<file path="src/rtl/frame_transmitter_pkg.sv">
// Shared definitions for the serial packet framer: line levels, FSM encodings, width helper.
package tx_defs;

  localparam logic IDLE_LEVEL  = 1'b1;
  localparam logic START_LEVEL = 1'b0;

  // Per-byte serialiser states
  typedef enum logic [2:0] {
    BIT_IDLE,
    BIT_START,
    BIT_DATA,
    BIT_PARITY,
    BIT_STOP
  } bit_state_t;

  // Packet-level states
  typedef enum logic [1:0] {
    PKT_IDLE,
    PKT_SEND,
    PKT_GAP
  } pkt_state_t;

  // Bits needed to hold a byte count of 0..n
  function automatic int unsigned len_width(input int unsigned n);
    return $clog2(n + 1);
  endfunction

endpackage

</file>
<file path="src/rtl/frame_transmitter_if.sv">
// Packet request / serial status bundle between a producer and the framer.
interface frame_transmitter_if
  import tx_defs::*;
#(
  parameter int unsigned DATA_BYTES = 8
);
  localparam int unsigned LEN_W = len_width(DATA_BYTES);

  logic                    send;
  logic [LEN_W-1:0]        len;
  logic [8*DATA_BYTES-1:0] data;
  logic                    ready;
  logic                    busy;
  logic                    transmission;
  logic                    done;
  logic                    out_data;

  modport master (
    output send, len, data,
    input  ready, busy, transmission, done, out_data
  );

  modport slave (
    input  send, len, data,
    output ready, busy, transmission, done, out_data
  );
endinterface

</file>
<file path="src/rtl/frame_transmitter_serial_byte_tx.sv">
// Serialises one byte per start pulse: start bit, 8 data bits LSB-first, optional even parity, stop bit(s).
module serial_byte_tx
  import tx_defs::*;
#(
  parameter int unsigned CLKS_PER_BIT = 16,
  parameter int unsigned PARITY_EN    = 0,
  parameter int unsigned STOP_BITS    = 1
) (
  input  logic       clk,
  input  logic       rst_n,
  input  logic       start,
  input  logic [7:0] byte_in,
  output logic       line,
  output logic       frame_busy,
  output logic       byte_done_c
);
  localparam int unsigned DIV_W = $clog2(CLKS_PER_BIT);

  bit_state_t       state;
  logic [DIV_W-1:0] div_q;
  logic [2:0]       bit_q;
  logic             stop_q;
  logic [7:0]       shreg_q;
  logic             parity_q;
  logic             bit_end_c;

  assign bit_end_c   = (div_q == DIV_W'(CLKS_PER_BIT - 1));
  // High in the final cycle of the final stop bit; a start here chains the next frame seamlessly
  assign byte_done_c = (state == BIT_STOP) && bit_end_c && (stop_q == 1'(STOP_BITS - 1));

  // Frame sequencer with baud divider; line and frame_busy are registered
  always_ff @(posedge clk or negedge rst_n) begin
    if (!rst_n) begin
      state      <= BIT_IDLE;
      div_q      <= '0;
      bit_q      <= '0;
      stop_q     <= 1'b0;
      shreg_q    <= '0;
      parity_q   <= 1'b0;
      line       <= IDLE_LEVEL;
      frame_busy <= 1'b0;
    end else if (start && (state == BIT_IDLE || byte_done_c)) begin
      state      <= BIT_START;
      div_q      <= '0;
      shreg_q    <= byte_in;
      parity_q   <= ^byte_in;
      line       <= START_LEVEL;
      frame_busy <= 1'b1;
    end else if (byte_done_c) begin
      state      <= BIT_IDLE;
      div_q      <= '0;
      line       <= IDLE_LEVEL;
      frame_busy <= 1'b0;
    end else if (state != BIT_IDLE) begin
      if (!bit_end_c) begin
        div_q <= div_q + DIV_W'(1);
      end else begin
        div_q <= '0;
        unique case (state)
          BIT_START: begin
            state   <= BIT_DATA;
            bit_q   <= '0;
            line    <= shreg_q[0];
            shreg_q <= {1'b0, shreg_q[7:1]};
          end
          BIT_DATA: begin
            if (bit_q == 3'd7) begin
              if (PARITY_EN != 0) begin
                state <= BIT_PARITY;
                line  <= parity_q;
              end else begin
                state  <= BIT_STOP;
                stop_q <= 1'b0;
                line   <= IDLE_LEVEL;
              end
            end else begin
              bit_q   <= bit_q + 3'd1;
              line    <= shreg_q[0];
              shreg_q <= {1'b0, shreg_q[7:1]};
            end
          end
          BIT_PARITY: begin
            state  <= BIT_STOP;
            stop_q <= 1'b0;
            line   <= IDLE_LEVEL;
          end
          BIT_STOP: stop_q <= stop_q + 1'b1;
          default:  state  <= BIT_IDLE;
        endcase
      end
    end
  end
endmodule

</file>
<file path="src/rtl/frame_transmitter.sv">
// Packet framer: buffers a packet, feeds its bytes to the serialiser, inserts gaps, reports ready/done.
module frame_transmitter
  import tx_defs::*;
#(
  parameter int unsigned DATA_BYTES   = 8,
  parameter int unsigned CLKS_PER_BIT = 16,
  parameter int unsigned PARITY_EN    = 0,
  parameter int unsigned STOP_BITS    = 1,
  parameter int unsigned GAP_CLKS     = 0,
  parameter int unsigned BYTE_MSB_1ST = 0
) (
  input  logic             clk,
  input  logic             rst_n,
  frame_transmitter_if.slave bus
);
  localparam int unsigned LEN_W  = len_width(DATA_BYTES);
  localparam int unsigned GAP_W  = $clog2(GAP_CLKS + 2);
  localparam bit          NO_GAP = (GAP_CLKS == 0);

  pkt_state_t              state;
  logic [8*DATA_BYTES-1:0] pkt_q;
  logic [LEN_W-1:0]        len_q;
  logic [LEN_W-1:0]        idx_q;
  logic [GAP_W-1:0]        gap_q;
  logic                    ready_q;
  logic                    busy_q;
  logic                    done_q;

  logic                    accept_c;
  logic                    last_c;
  logic                    gap_end_c;
  logic                    start_c;
  logic [7:0]              byte_c;
  logic                    line;
  logic                    frame_busy;
  logic                    byte_done_c;

  // Byte i of an n-byte packet, honouring the configured send order
  function automatic logic [7:0] pick(input logic [8*DATA_BYTES-1:0] pkt,
                                      input logic [LEN_W-1:0] n,
                                      input logic [LEN_W-1:0] i);
    logic [LEN_W-1:0] sel;
    sel = (BYTE_MSB_1ST != 0) ? LEN_W'(n - i - LEN_W'(1)) : i;
    return 8'(pkt >> {sel, 3'b000});
  endfunction

  assign accept_c  = ready_q && bus.send && (bus.len != '0) && (bus.len <= LEN_W'(DATA_BYTES));
  assign last_c    = (idx_q == LEN_W'(len_q - LEN_W'(1)));
  assign gap_end_c = (gap_q == GAP_W'(GAP_CLKS - 1));

  // Byte launch: first byte straight from the bus on accept, later bytes from the buffer
  always_comb begin
    start_c = 1'b0;
    byte_c  = pick(bus.data, bus.len, LEN_W'(0));
    unique case (state)
      PKT_IDLE: start_c = accept_c;
      PKT_SEND: begin
        if (NO_GAP && byte_done_c && !last_c) begin
          start_c = 1'b1;
          byte_c  = pick(pkt_q, len_q, LEN_W'(idx_q + LEN_W'(1)));
        end
      end
      PKT_GAP: begin
        if (gap_end_c) begin
          start_c = 1'b1;
          byte_c  = pick(pkt_q, len_q, idx_q);
        end
      end
      default: start_c = 1'b0;
    endcase
  end

  // Packet FSM with registered ready/busy/done
  always_ff @(posedge clk or negedge rst_n) begin
    if (!rst_n) begin
      state   <= PKT_IDLE;
      pkt_q   <= '0;
      len_q   <= '0;
      idx_q   <= '0;
      gap_q   <= '0;
      ready_q <= 1'b1;
      busy_q  <= 1'b0;
      done_q  <= 1'b0;
    end else begin
      done_q <= 1'b0;
      unique case (state)
        PKT_IDLE: begin
          if (accept_c) begin
            pkt_q   <= bus.data;
            len_q   <= bus.len;
            idx_q   <= '0;
            state   <= PKT_SEND;
            ready_q <= 1'b0;
            busy_q  <= 1'b1;
          end
        end
        PKT_SEND: begin
          if (byte_done_c) begin
            if (last_c) begin
              state   <= PKT_IDLE;
              idx_q   <= '0;
              ready_q <= 1'b1;
              busy_q  <= 1'b0;
              done_q  <= 1'b1;
            end else begin
              idx_q <= idx_q + LEN_W'(1);
              if (!NO_GAP) begin
                state <= PKT_GAP;
                gap_q <= '0;
              end
            end
          end
        end
        PKT_GAP: begin
          if (gap_end_c) state <= PKT_SEND;
          else           gap_q <= gap_q + GAP_W'(1);
        end
        default: state <= PKT_IDLE;
      endcase
    end
  end

  serial_byte_tx #(
    .CLKS_PER_BIT (CLKS_PER_BIT),
    .PARITY_EN    (PARITY_EN),
    .STOP_BITS    (STOP_BITS)
  ) u_byte_tx (
    .clk         (clk),
    .rst_n       (rst_n),
    .start       (start_c),
    .byte_in     (byte_c),
    .line        (line),
    .frame_busy  (frame_busy),
    .byte_done_c (byte_done_c)
  );

  assign bus.ready        = ready_q;
  assign bus.busy         = busy_q;
  assign bus.done         = done_q;
  assign bus.transmission = frame_busy;
  assign bus.out_data     = line;
endmodule
</file>
<file path="src/flat_wrapper.sv">
// flat-port wrapper written by rule: the top's interface ports become plain ports
module frame_transmitter_flat import tx_defs::*;
#(
  parameter int unsigned DATA_BYTES   = 8,
  parameter int unsigned CLKS_PER_BIT = 16,
  parameter int unsigned PARITY_EN    = 0,
  parameter int unsigned STOP_BITS    = 1,
  parameter int unsigned GAP_CLKS     = 0,
  parameter int unsigned BYTE_MSB_1ST = 0
)
  (clk, rst_n, bus_send, bus_len, bus_data, bus_ready, bus_busy, bus_transmission, bus_done, bus_out_data);
  frame_transmitter_if #(.DATA_BYTES(DATA_BYTES)) bus_i ();
  input  logic clk;
  input  logic rst_n;
  input wire logic [$bits(bus_i.send)-1:0] bus_send;
  input wire logic [$bits(bus_i.len)-1:0] bus_len;
  input wire logic [$bits(bus_i.data)-1:0] bus_data;
  output wire logic [$bits(bus_i.ready)-1:0] bus_ready;
  output wire logic [$bits(bus_i.busy)-1:0] bus_busy;
  output wire logic [$bits(bus_i.transmission)-1:0] bus_transmission;
  output wire logic [$bits(bus_i.done)-1:0] bus_done;
  output wire logic [$bits(bus_i.out_data)-1:0] bus_out_data;
  assign bus_i.send = bus_send;
  assign bus_i.len = bus_len;
  assign bus_i.data = bus_data;
  assign bus_ready = bus_i.ready;
  assign bus_busy = bus_i.busy;
  assign bus_transmission = bus_i.transmission;
  assign bus_done = bus_i.done;
  assign bus_out_data = bus_i.out_data;
  frame_transmitter #(.DATA_BYTES(DATA_BYTES), .CLKS_PER_BIT(CLKS_PER_BIT), .PARITY_EN(PARITY_EN), .STOP_BITS(STOP_BITS), .GAP_CLKS(GAP_CLKS), .BYTE_MSB_1ST(BYTE_MSB_1ST)) u_core (.clk(clk), .rst_n(rst_n), .bus(bus_i));
endmodule
</file>
<file path="config.mk">
export PLATFORM = asap7
export DESIGN_NAME = frame_transmitter_flat
export DESIGN_NICKNAME = d
export VERILOG_FILES = /design/src/rtl/frame_transmitter_pkg.sv /design/src/rtl/frame_transmitter_if.sv /design/src/rtl/frame_transmitter_serial_byte_tx.sv /design/src/rtl/frame_transmitter.sv /design/src/flat_wrapper.sv
export SDC_FILE = /design/constraint.sdc
export NUM_CORES = 1
export LEC_CHECK = 0
export ABC_AREA = 1
export BUFFER_PORTS_ARGS = -buffer_cell BUFx2_ASAP7_75t_R
export CAP_MARGIN = 20
export CORE_ASPECT_RATIO = 0.8
export CORE_MARGIN = 1
export CORE_UTILIZATION = 30
export CORNER = WC
export CTS_CLUSTER_SIZE = 20
export DETAILED_ROUTE_END_ITERATION = 7
export PLACE_DENSITY = 0.51
export SYNTH_ARGS = -nofsm -noshare
export SYNTH_HDL_FRONTEND = slang
export SYNTH_SLANG_ARGS = --single-unit
</file>
<file path="constraint.sdc">
# times in ps, capacitances in fF
create_clock -name clk -period 634 [get_ports clk]
set_clock_uncertainty 15 [all_clocks]
set_input_delay 63.4 -clock clk [delete_from_list [all_inputs] [get_ports clk]]
set_output_delay 63.4 -clock clk [all_outputs]
set_load 0.5 [all_outputs]
</file>
==> results of run 1 <==
## Yosys cell counts
| library cell | count | area, um^2 |
|---|---|---|
| NOR2x2 | 10 | 1.46 |
| AOI21x1 | 27 | 3.15 |
| BUFx4f | 1 | 0.117 |
| OR2x2 | 1 | 0.0875 |
| BUFx2 | 19 | 1.39 |
| DFFASRHQNx1 | 96 | 36.4 |
| OAI22x1 | 2 | 0.292 |
| NAND3x1 | 6 | 0.962 |
| AO32x1 | 2 | 0.233 |
| OR3x1 | 4 | 0.350 |
| INVx1 | 58 | 2.54 |
| INVx2 | 9 | 0.525 |
| AO21x2 | 1 | 0.102 |
| NAND2x2 | 14 | 2.04 |
| AO22x1 | 1 | 0.131 |
| AOI22x1 | 3 | 0.437 |
| AO21x1 | 84 | 7.35 |
| BUFx6f | 5 | 0.729 |
| BUFx3 | 6 | 0.525 |
| OAI21x1 | 31 | 3.62 |
| XOR2x1 | 2 | 0.350 |
| AND3x1 | 34 | 2.97 |
| BUFx12f | 1 | 0.262 |
| XOR2x2 | 6 | 0.962 |
| OA21x2 | 11 | 1.12 |
| NAND3x2 | 1 | 0.292 |
| AND2x2 | 6 | 0.525 |
| NOR3x1 | 2 | 0.321 |
| INVx6 | 1 | 0.117 |
| NOR2x1 | 94 | 8.22 |
| NAND2x1 | 68 | 5.95 |
| XNOR2x2 | 2 | 0.321 |
| TIEHIx1 | 1 | 0.0437 |
## logic make-up after synthesis
kind of cell,share of synthesized area [%]
other,0.0521
and+or+nand+nor,27.6
buffers and inverters,7.39
AOI/OAI and AO/OA,19.6
DFF,43.4
xor gates and xnor gates,1.95
## placed cells by master, fill, tap and decap left out, drive strengths merged
| cell type | instances |
|---|---|
| OR3 | 4 |
| NOR2 | 104 |
| OA21 | 11 |
| OAI21 | 31 |
| AND3 | 34 |
| AOI21 | 27 |
| AOI22 | 3 |
| OAI22 | 2 |
| INV | 70 |
| XOR2 | 8 |
| NAND2 | 82 |
| OR2 | 1 |
| NAND3 | 7 |
| AO21 | 85 |
| AND2 | 6 |
| NOR3 | 2 |
| DFFASRHQN | 96 |
| AO32 | 2 |
| TIEHI | 96 |
| AO22 | 1 |
| XNOR2 | 2 |
| BUF | 204 |
## worst reg2reg max path, stage by stage (launching register included)
cell and delay (ps):
DFFASRHQNx1 150, BUFx2 93, INVx1 68, NAND2x1 44, NAND2x1 28, NOR2x1 24, OAI21x1 18, AOI21x1 22
NAND2x1 19, NAND2x1 24, OAI21x1 18, NOR2x1 20
## routing by layer
metal / up-vias / share of wire [%] / track usage [%] / wire, um
M1: 2377 / - / - / -
M2: 3347 / 47 / 17.8 / 879
M3: 224 / 45 / 12.1 / 834
M4: 49 / 5.5 / 1.83 / 102
M5: 0 / 2.0 / 1.39 / 37
M6: 0 / 0 / 0 / 0
M7: - / 0 / 0 / 0
## final timing paths
path                                                       startpoint                                       to  slack, ps  depth (start not counted)
worst max-delay path                      u_core.idx_q[1]$_DFFE_PN0P_  u_core.u_byte_tx.shreg_q[1]$_DFFE_PN0P_         69                         11
worst min-delay path                                            rst_n    u_core.u_byte_tx.div_q[0]$_DFFE_PN0P_          3                          2
worst max register to register            u_core.idx_q[1]$_DFFE_PN0P_  u_core.u_byte_tx.shreg_q[1]$_DFFE_PN0P_         69                         11
worst min register to register  u_core.u_byte_tx.bit_q[1]$_DFFE_PN0P_    u_core.u_byte_tx.bit_q[1]$_DFFE_PN0P_         70                          1
max in group asynchronous                                       rst_n             u_core.pkt_q[28]$_DFFE_PN0P_        425                          3
min in group clk                                          bus_data[6]              u_core.pkt_q[6]$_DFFE_PN0P_          7                          3
## cell type report
| cell class | count | area, um^2 |
|---|---|---|
| inverters | 68 | 3.19 |
| multi-input cells | 412 | 41.2 |
| clock buffers | 14 | 1.75 |
| tie cells | 96 | 4.20 |
| fillers | 1421 | 172 |
| well taps | 110 | 3.21 |
| clock inverters | 2 | 0.219 |
| repair buffers | 190 | 14.0 |
| flip-flops and latches | 96 | 36.4 |
## state kept, by name (all words and copies together) (netlist names)
register / cells
u_core.u_byte_tx.shreg_q: 8
u_core.u_byte_tx.state: 3
u_core.bus.busy: 1
u_core.u_byte_tx.stop_q: 1
u_core.pkt_q: 64
u_core.idx_q: 4
u_core.u_byte_tx.div_q: 4
u_core.u_byte_tx.frame_busy: 1
u_core.u_byte_tx.line: 1
u_core.len_q: 4
u_core.bus.ready: 1
u_core.u_byte_tx.bit_q: 3
u_core.bus.done: 1
## metrics by stage
stage | total power, W | util, % | worst slack, ps | hold WS [ps]
after floorplan | 0.000104 | - | 140 | 5.56
after detailed placement | 0.000114 | 34.4 | 74.9 | 71.3
after global routing | 0.000215 | 37.7 | 47.8 | 0.723
after global placement | 0.000114 | 34.4 | 86.4 | 71.7
after CTS | 0.000210 | 37.6 | 68.5 | 0.488
final | 0.000207 | 37.7 | 68.7 | 2.83
## power groups by stage
| stage | combinational, W | sequential [W] | clock (W) |
|---|---|---|---|
| global route | 0.0000255 | 0.0000942 | 0.0000951 |
| CTS | 0.0000238 | 0.0000943 | 0.0000915 |
| global placement | 0.0000162 | 0.0000975 | 0 |
| finish | 0.0000238 | 0.0000943 | 0.0000894 |
| floorplan | 0.00000628 | 0.0000975 | 0 |
| detailed placement | 0.0000161 | 0.0000975 | 0 |
## what timing repair did
item,in CTS,in global routing
gates resized for setup,0,0
hold buffers,94,3
endpoints found under the setup margin,0,0
endpoints found under the hold margin,99,3
==> results.toml, run 1 <==
[placement]
dpl.hpwl_um = 1390
dp_cells = 875
port_buffers = 75
globalplace.congestion = 0.551
placedInstanceArea_um2 = 95.2

[detailed_routing]
wirelength_um = 1850
dr_total_vias = 5997
drc_errors = 0
vias_per_cell = 6.07
drt_iter0_markers = 118
wl_per_cell_um = 1.88
firstDrtPassIters = 3
ant_nets = 0

[clocking]
cts_setup_buffers = 0
path_clk_slew_ps = 42
htree_levels = 3
cts_buffers = 9
insertion_delay_ps = 99
cts_tree = "built"
root_buffer = "BUFx4"
cts.sinks = 96
clockBufferDepth = 2

[power_and_ir_drop]
ir_drop_mv = 0.889
p_leak_nw = 1170
power_frac_clock_pct = 43.1
p_int_w = 0.000147
powerDensity_nw_per_um2 = 1990
combPwrFrac_pct = 11.5
switching_power_w = 0.0000593
p_sw_share_pct = 28.6
pwr-share-seq_pct = 45.4

[floorplan]
rows = 55
start_util_pct = 30.3
die_h_um = 17.0
die_area_um2 = 351
core_um2 = 277
ios = 76
die_x_um = 20.7

[logic_synthesis]
synth.distinct_cells = 33
yosysSeqAreaShare_pct = 43.4
ys_ff_latch = 96
syn_inst = 609
yosys_warnings = 1
synth_area_um2 = 83.9
syn_area_per_cell_um2 = 0.138

[run]
drv_cap = 0

[global_routing]
grt_pass1_wl_um = 2960
grt-ovfl-total = 0
track_usage_pct = 6.73
grt_pass1_vias = 5568
grt_max_degree = 58

[worst_setup_path]
critPathKind = "reg2reg"
crit_required_ps = 692
startpoint_type = "flop"
crit_top_cell = "NAND2x1"
cpMaxStageDelayCell = "DFFASRHQNx1"
max_stage_delay_ps = 150
endpoint_kind = "flop"
path_buf_inv = 2
critPathArrivalTime_ps = 623
cp_top_family = "buffers and inverters"
cp_cell_sequence = "BUFx2 > INVx1 > NAND2x1 > NAND2x1 > NOR2x1 > OAI21x1 > AOI21x1 > NAND2x1 > NAND2x1 > OAI21x1 > NOR2x1"
path_max_fanout = 11

[timing]
rsz0062_at_grt = "false"
timing.setup.tns_ps = 0
fin_crit_ps = 565
period_share_pct = 89.2
maxSlewHeadroom_pct = 23.6
drv_slew = 0
setup_viol = 0
fmax_mhz = 1770
worstMarginPinSlew_ps = 245
hold_viol = 0

[finish]
fin_nets = 944
drive_gt1_share_pct = 30.5
layoutNonFillerInstCount = 988
fin_area_um2 = 104
diodes = 0
area_delta_synth_final_pct = 24.2

[worst_hold_path]
hp-class = "in2async"

[run_status]
status = "finished, final reports clean"
(Power assumes the default switching activity.)
==> run 2, diff against run 1 <==
==> constraint.sdc (replaced) <==
# times in ps, capacitances in fF
create_clock -name clk -period 634 [get_ports clk]
set_clock_uncertainty 15 [all_clocks]
set_input_delay 31.7 -clock clk [delete_from_list [all_inputs] [get_ports clk]]
set_output_delay 31.7 -clock clk [all_outputs]
set_load 0.5 [all_outputs]
==> results.toml, run 2 (synthesis gave the netlist of run 1 again) <==
[detailed_routing]
drt_iter0_markers = 124
dr_total_vias = 6432
ant_nets = 0
wl_per_cell_um = 1.83
firstDrtPassIters = 3
vias_per_cell = 6.04
wl_m2_um = 908
wl_m4_um = 112
wirelength_um = 1940
drc_errors = 0
dr.max_layer_used = "M5"
wl_m3_um = 887

[run]
drv_cap = 0

[finish]
mostFrequentLayoutCells = "264 x BUFx2, 96 x DFFASRHQNx1, 96 x TIEHIx1, 94 x NOR2x1, 84 x AO21x1"
fin_nets = 1021
largest_registers = "u_core.pkt_q: 64 flops, u_core.u_byte_tx.shreg_q: 8 flops"
regMostFlops = "u_core.pkt_q"
diodes = 0
mostFrequentLayoutCell = "BUFx2"
layoutNonFillerInstCount = 1065
area_delta_synth_final_pct = 30.6
largest_reg_flops = 64
drive_gt1_share_pct = 36.1

[global_routing]
grt-ovfl-total = 0
grt_pass1_vias = 5978
track_usage_pct = 6.93
grt_max_degree = 53
grt_pass1_wl_um = 3080

[run_status]
status = "finished, final reports clean"

[power_and_ir_drop]
ir_drop_mv = 0.875
p_leak_nw = 1260
power_w = 0.000200
powerDensity_nw_per_um2 = 1830

[clocking]
cts_tree = "built"
root_buffer = "BUFx4"
clockBufferDepth = 2
insertion_delay_ps = 100
cts.sinks = 96
htree_levels = 3
cts_buffers = 9
path_clk_slew_ps = 43

[worst_setup_path]
critPathKind = "reg2reg"
endpoint_kind = "flop"
startpoint_type = "flop"
r2r_slack_ps = 66
path_max_fanout = 52
critPathArrivalTime_ps = 649
crit_required_ps = 715

[floorplan]
die_area_um2 = 351
ios = 76
rows = 55
die_h_um = 17.0
die_x_um = 20.7
start_util_pct = 30.3
core_um2 = 277

[placement]
dp_cells = 872
dpl.hpwl_um = 1390
port_buffers = 75
globalplace.congestion = 0.550

[timing]
rsz0062_at_grt = "false"
fin_crit_ps = 568
drv_slew = 0
setup_viol = 0
timing.setup.tns_ps = 0
maxSlewHeadroom_pct = 37.2
fmax_mhz = 1760
period_share_pct = 89.5
hold_viol = 0
worstMarginPinSlew_ps = 201

[worst_hold_path]
hp-class = "in2reg"
-- run 2: cell count changes in the layout (fill, tap and decap cells not counted), sizes merged --
cell	delta
BUF	+75
INV	+2
-- run 2: per-stage QoR --
stage / area (um^2) / util, % / hold WS [ps] / setup WS [ps]
after floorplan: 88.0 / - / -26.1 / 140
after global placement: 94.9 / 34.3 / 52.9 / 86.0
after detailed placement: 94.9 / 34.3 / 53.3 / 73.3
after CTS: 109 / 39.5 / 0.328 / 69.8
after global routing: 110 / 39.6 / 1.29 / 47.2
final: 110 / 39.6 / 4.07 / 66.3
-- run 2: layout make-up --
type                    instances  area, um^2
fillers                      1494         167
multi-input cells             412        41.2
flip-flops and latches         96        36.4
repair buffers                267        19.7
tie cells                      96        4.20
well taps                     110        3.21
inverters                      68        3.19
clock buffers                  12        1.24
clock inverters                 4       0.350
-- run 2: worst paths after layout --
check,startpoint,end,cells past startpoint
min in group asynchronous,rst_n,u_core.u_byte_tx.line$_DFFE_PN1P_,6
setup / recovery,u_core.bus.busy$_DFFE_PN0P_,u_core.pkt_q[60]$_DFFE_PN0P_,8
hold / removal,bus_data[6],u_core.pkt_q[6]$_DFFE_PN0P_,4
setup reg to reg,u_core.bus.busy$_DFFE_PN0P_,u_core.pkt_q[60]$_DFFE_PN0P_,8
max in group asynchronous,rst_n,u_core.pkt_q[30]$_DFFE_PN0P_,6
hold reg to reg,u_core.u_byte_tx.bit_q[1]$_DFFE_PN0P_,u_core.u_byte_tx.bit_q[1]$_DFFE_PN0P_,1
-- run 2: worst max-delay path: stages, from the launching register on --
cell	delay [ps]
DFFASRHQNx1	123
AND3x1	50
OA21x2	39
NAND2x2	33
INVx3	60
BUFx5	100
NOR2x1	41
AO21x1	39
BUFx2	29
-- run 2: what timing repair did --
| item | 4_1_cts | 5_1_grt |
|---|---|---|
| setup buffers | 0 | 0 |
| endpoints found under the hold margin | 129 | 2 |
| hold buffers | 175 | 2 |
-- run 2: power breakdown --
part           internal, W  switching (W)  leakage (nW)
sequential       0.0000938    0.000000257           224
clock            0.0000292      0.0000491          25.7
combinational    0.0000146      0.0000123          1010
-- run 2: layer usage --
metal	vias to the layer above	track usage (%)
M7	-	0
M6	0	0
M5	0	1.15
M4	44	2.11
M3	251	13.0
M2	3607	17.7
M1	2530	-
==> run 3, diff against run 2 <==
- RECOVER_POWER: unset -> 50
==> results.toml, run 3 (synthesis gave the netlist of run 1 again) <==
[finish]
multi_input_area_um2 = 41.2
finish.utilization_pct = 39.5
largest_reg_flops = 64
diodes = 0
register_area_um2 = 36.4
mostFrequentLayoutCells = "266 x BUFx2, 96 x DFFASRHQNx1, 96 x TIEHIx1, 94 x NOR2x1, 84 x AO21x1"
regMostFlops = "u_core.pkt_q"
fin_nets = 1021
n_fill_cell = 1497
largest_registers = "u_core.pkt_q: 64 flops, u_core.u_byte_tx.shreg_q: 8 flops"
mostFrequentLayoutCell = "BUFx2"
area_delta_synth_final_pct = 30.4
drive_gt1_share_pct = 36.1

[worst_hold_path]
hp-class = "in2reg"

[power_and_ir_drop]
powerDensity_nw_per_um2 = 1830
ir_drop_mv = 0.875
p_leak_nw = 1250

[detailed_routing]
wl_per_cell_um = 1.83
dr.max_layer_used = "M5"
wirelength_um = 1940
firstDrtPassIters = 3
drc_errors = 0
drt_iter0_markers = 123
wl_m2_um = 907
dr_total_vias = 6439
vias_per_cell = 6.05
ant_nets = 0
wl_m4_um = 113
wl_m3_um = 887

[clocking]
cts_buffers = 9
root_buffer = "BUFx4"
cts_tree = "built"
insertion_delay_ps = 100
htree_levels = 3
path_clk_slew_ps = 43
clockBufferDepth = 2
cts.sinks = 96

[timing]
timing.setup.tns_ps = 0
rsz0062_at_grt = "false"
period_share_pct = 89.6
maxSlewHeadroom_pct = -19.5
setup_viol = 0
hold_viol = 0
fin_crit_ps = 568
fmax_mhz = 1760
drv_slew = 52
worstMarginPinSlew_ps = 382

[floorplan]
start_util_pct = 30.3
die_x_um = 20.7
die_area_um2 = 351
rows = 55
ios = 76
core_um2 = 277
die_h_um = 17.0

[global_routing]
grt_pass1_vias = 5978
grt_max_degree = 53
grt_pass1_wl_um = 3080
track_usage_pct = 6.93
grt-ovfl-total = 0

[worst_setup_path]
r2r_slack_ps = 66
cp_cell_sequence = "AND3x1 > OA21x2 > NAND2x2 > INVx3 > BUFx5 > NOR2x1 > AO21x1 > BUFx2"
critPathArrivalTime_ps = 650
crit_required_ps = 715
path_buf_inv = 3
cpMaxStageDelayCell = "DFFASRHQNx1"
cp_top_family = "buffers and inverters"
startpoint_type = "flop"
path_max_fanout = 52
critPathKind = "reg2reg"
endpoint_kind = "flop"
max_stage_delay_ps = 122

[run_status]
status = "complete, but fails checks"
violations = "slew limit"

[run]
drv_cap = 0

[placement]
dpl.hpwl_um = 1390
port_buffers = 75
globalplace.congestion = 0.550
run 3: cell types whose count changed in the layout (fill, tap and decap cells not counted):
cell	before	now
BUFx5	2	1
BUFx8	2	1
BUFx2	264	266
run 3: layer usage:
metal  vias to the layer above  GRT usage, %
M1                        2530             -
M4                          44          2.11
M5                           0          1.15
M2                        3611          17.7
M7                           -             0
M3                         254          13.0
M6                           0             0
run 3: final timing paths:
path                                                             from                                     to  cells after the start
worst max-delay path                      u_core.bus.busy$_DFFE_PN0P_           u_core.pkt_q[60]$_DFFE_PN0P_                      8
worst min-delay path                                      bus_data[6]            u_core.pkt_q[6]$_DFFE_PN0P_                      4
worst max register to register            u_core.bus.busy$_DFFE_PN0P_           u_core.pkt_q[60]$_DFFE_PN0P_                      8
worst min register to register  u_core.u_byte_tx.bit_q[1]$_DFFE_PN0P_  u_core.u_byte_tx.bit_q[1]$_DFFE_PN0P_                      1
max in group asynchronous                                       rst_n           u_core.pkt_q[26]$_DFFE_PN0P_                      6
min in group asynchronous                                       rst_n      u_core.u_byte_tx.line$_DFFE_PN1P_                      6
run 3: power by group:
part           internal [W]  total [W]  switching, W  leakage [nW]
clock             0.0000292  0.0000784     0.0000492          25.7
combinational     0.0000144  0.0000276     0.0000122          1000
sequential        0.0000939  0.0000943   0.000000257           224
total              0.000137   0.000200     0.0000617          1250
run 3: worst reg2reg max path, delay by kind of cell (launching register included):
kind / cells / stage delay, ps
buffers and inverters: 3 / 196
and+or+nand+nor: 3 / 156
DFF: 1 / 122
AOI/OAI and AO/OA: 2 / 79
run 3: timing repair:
action / CTS / global route
hold endpoints to repair: 129 / 2
hold buffers: 175 / 2
setup buffers: 0 / 0
run 3: final cells by class:
type | instances | share of cell area, %
Clock buffer | 12 | 1.13
Clock inverter | 4 | 0.320
Inverter | 68 | 2.92
Multi-Input combinational cell | 412 | 37.7
Sequential cell | 96 | 33.3
Tap cell | 110 | 2.93
Tie cell | 96 | 3.84
Timing Repair Buffer | 267 | 17.9
run 3: stage by stage:
step	instances	setup slack (ps)	hold WS [ps]	total power [W]	instance area, um^2
floorplan	704	140	-26.1	0.000104	88.0
global placement	872	86.0	52.9	0.000114	94.9
detailed placement	872	73.3	53.3	0.000114	94.9
CTS	1063	69.8	0.328	0.000202	109
global route	1065	47.2	1.29	0.000208	109
finish	1065	65.7	4.03	0.000200	109
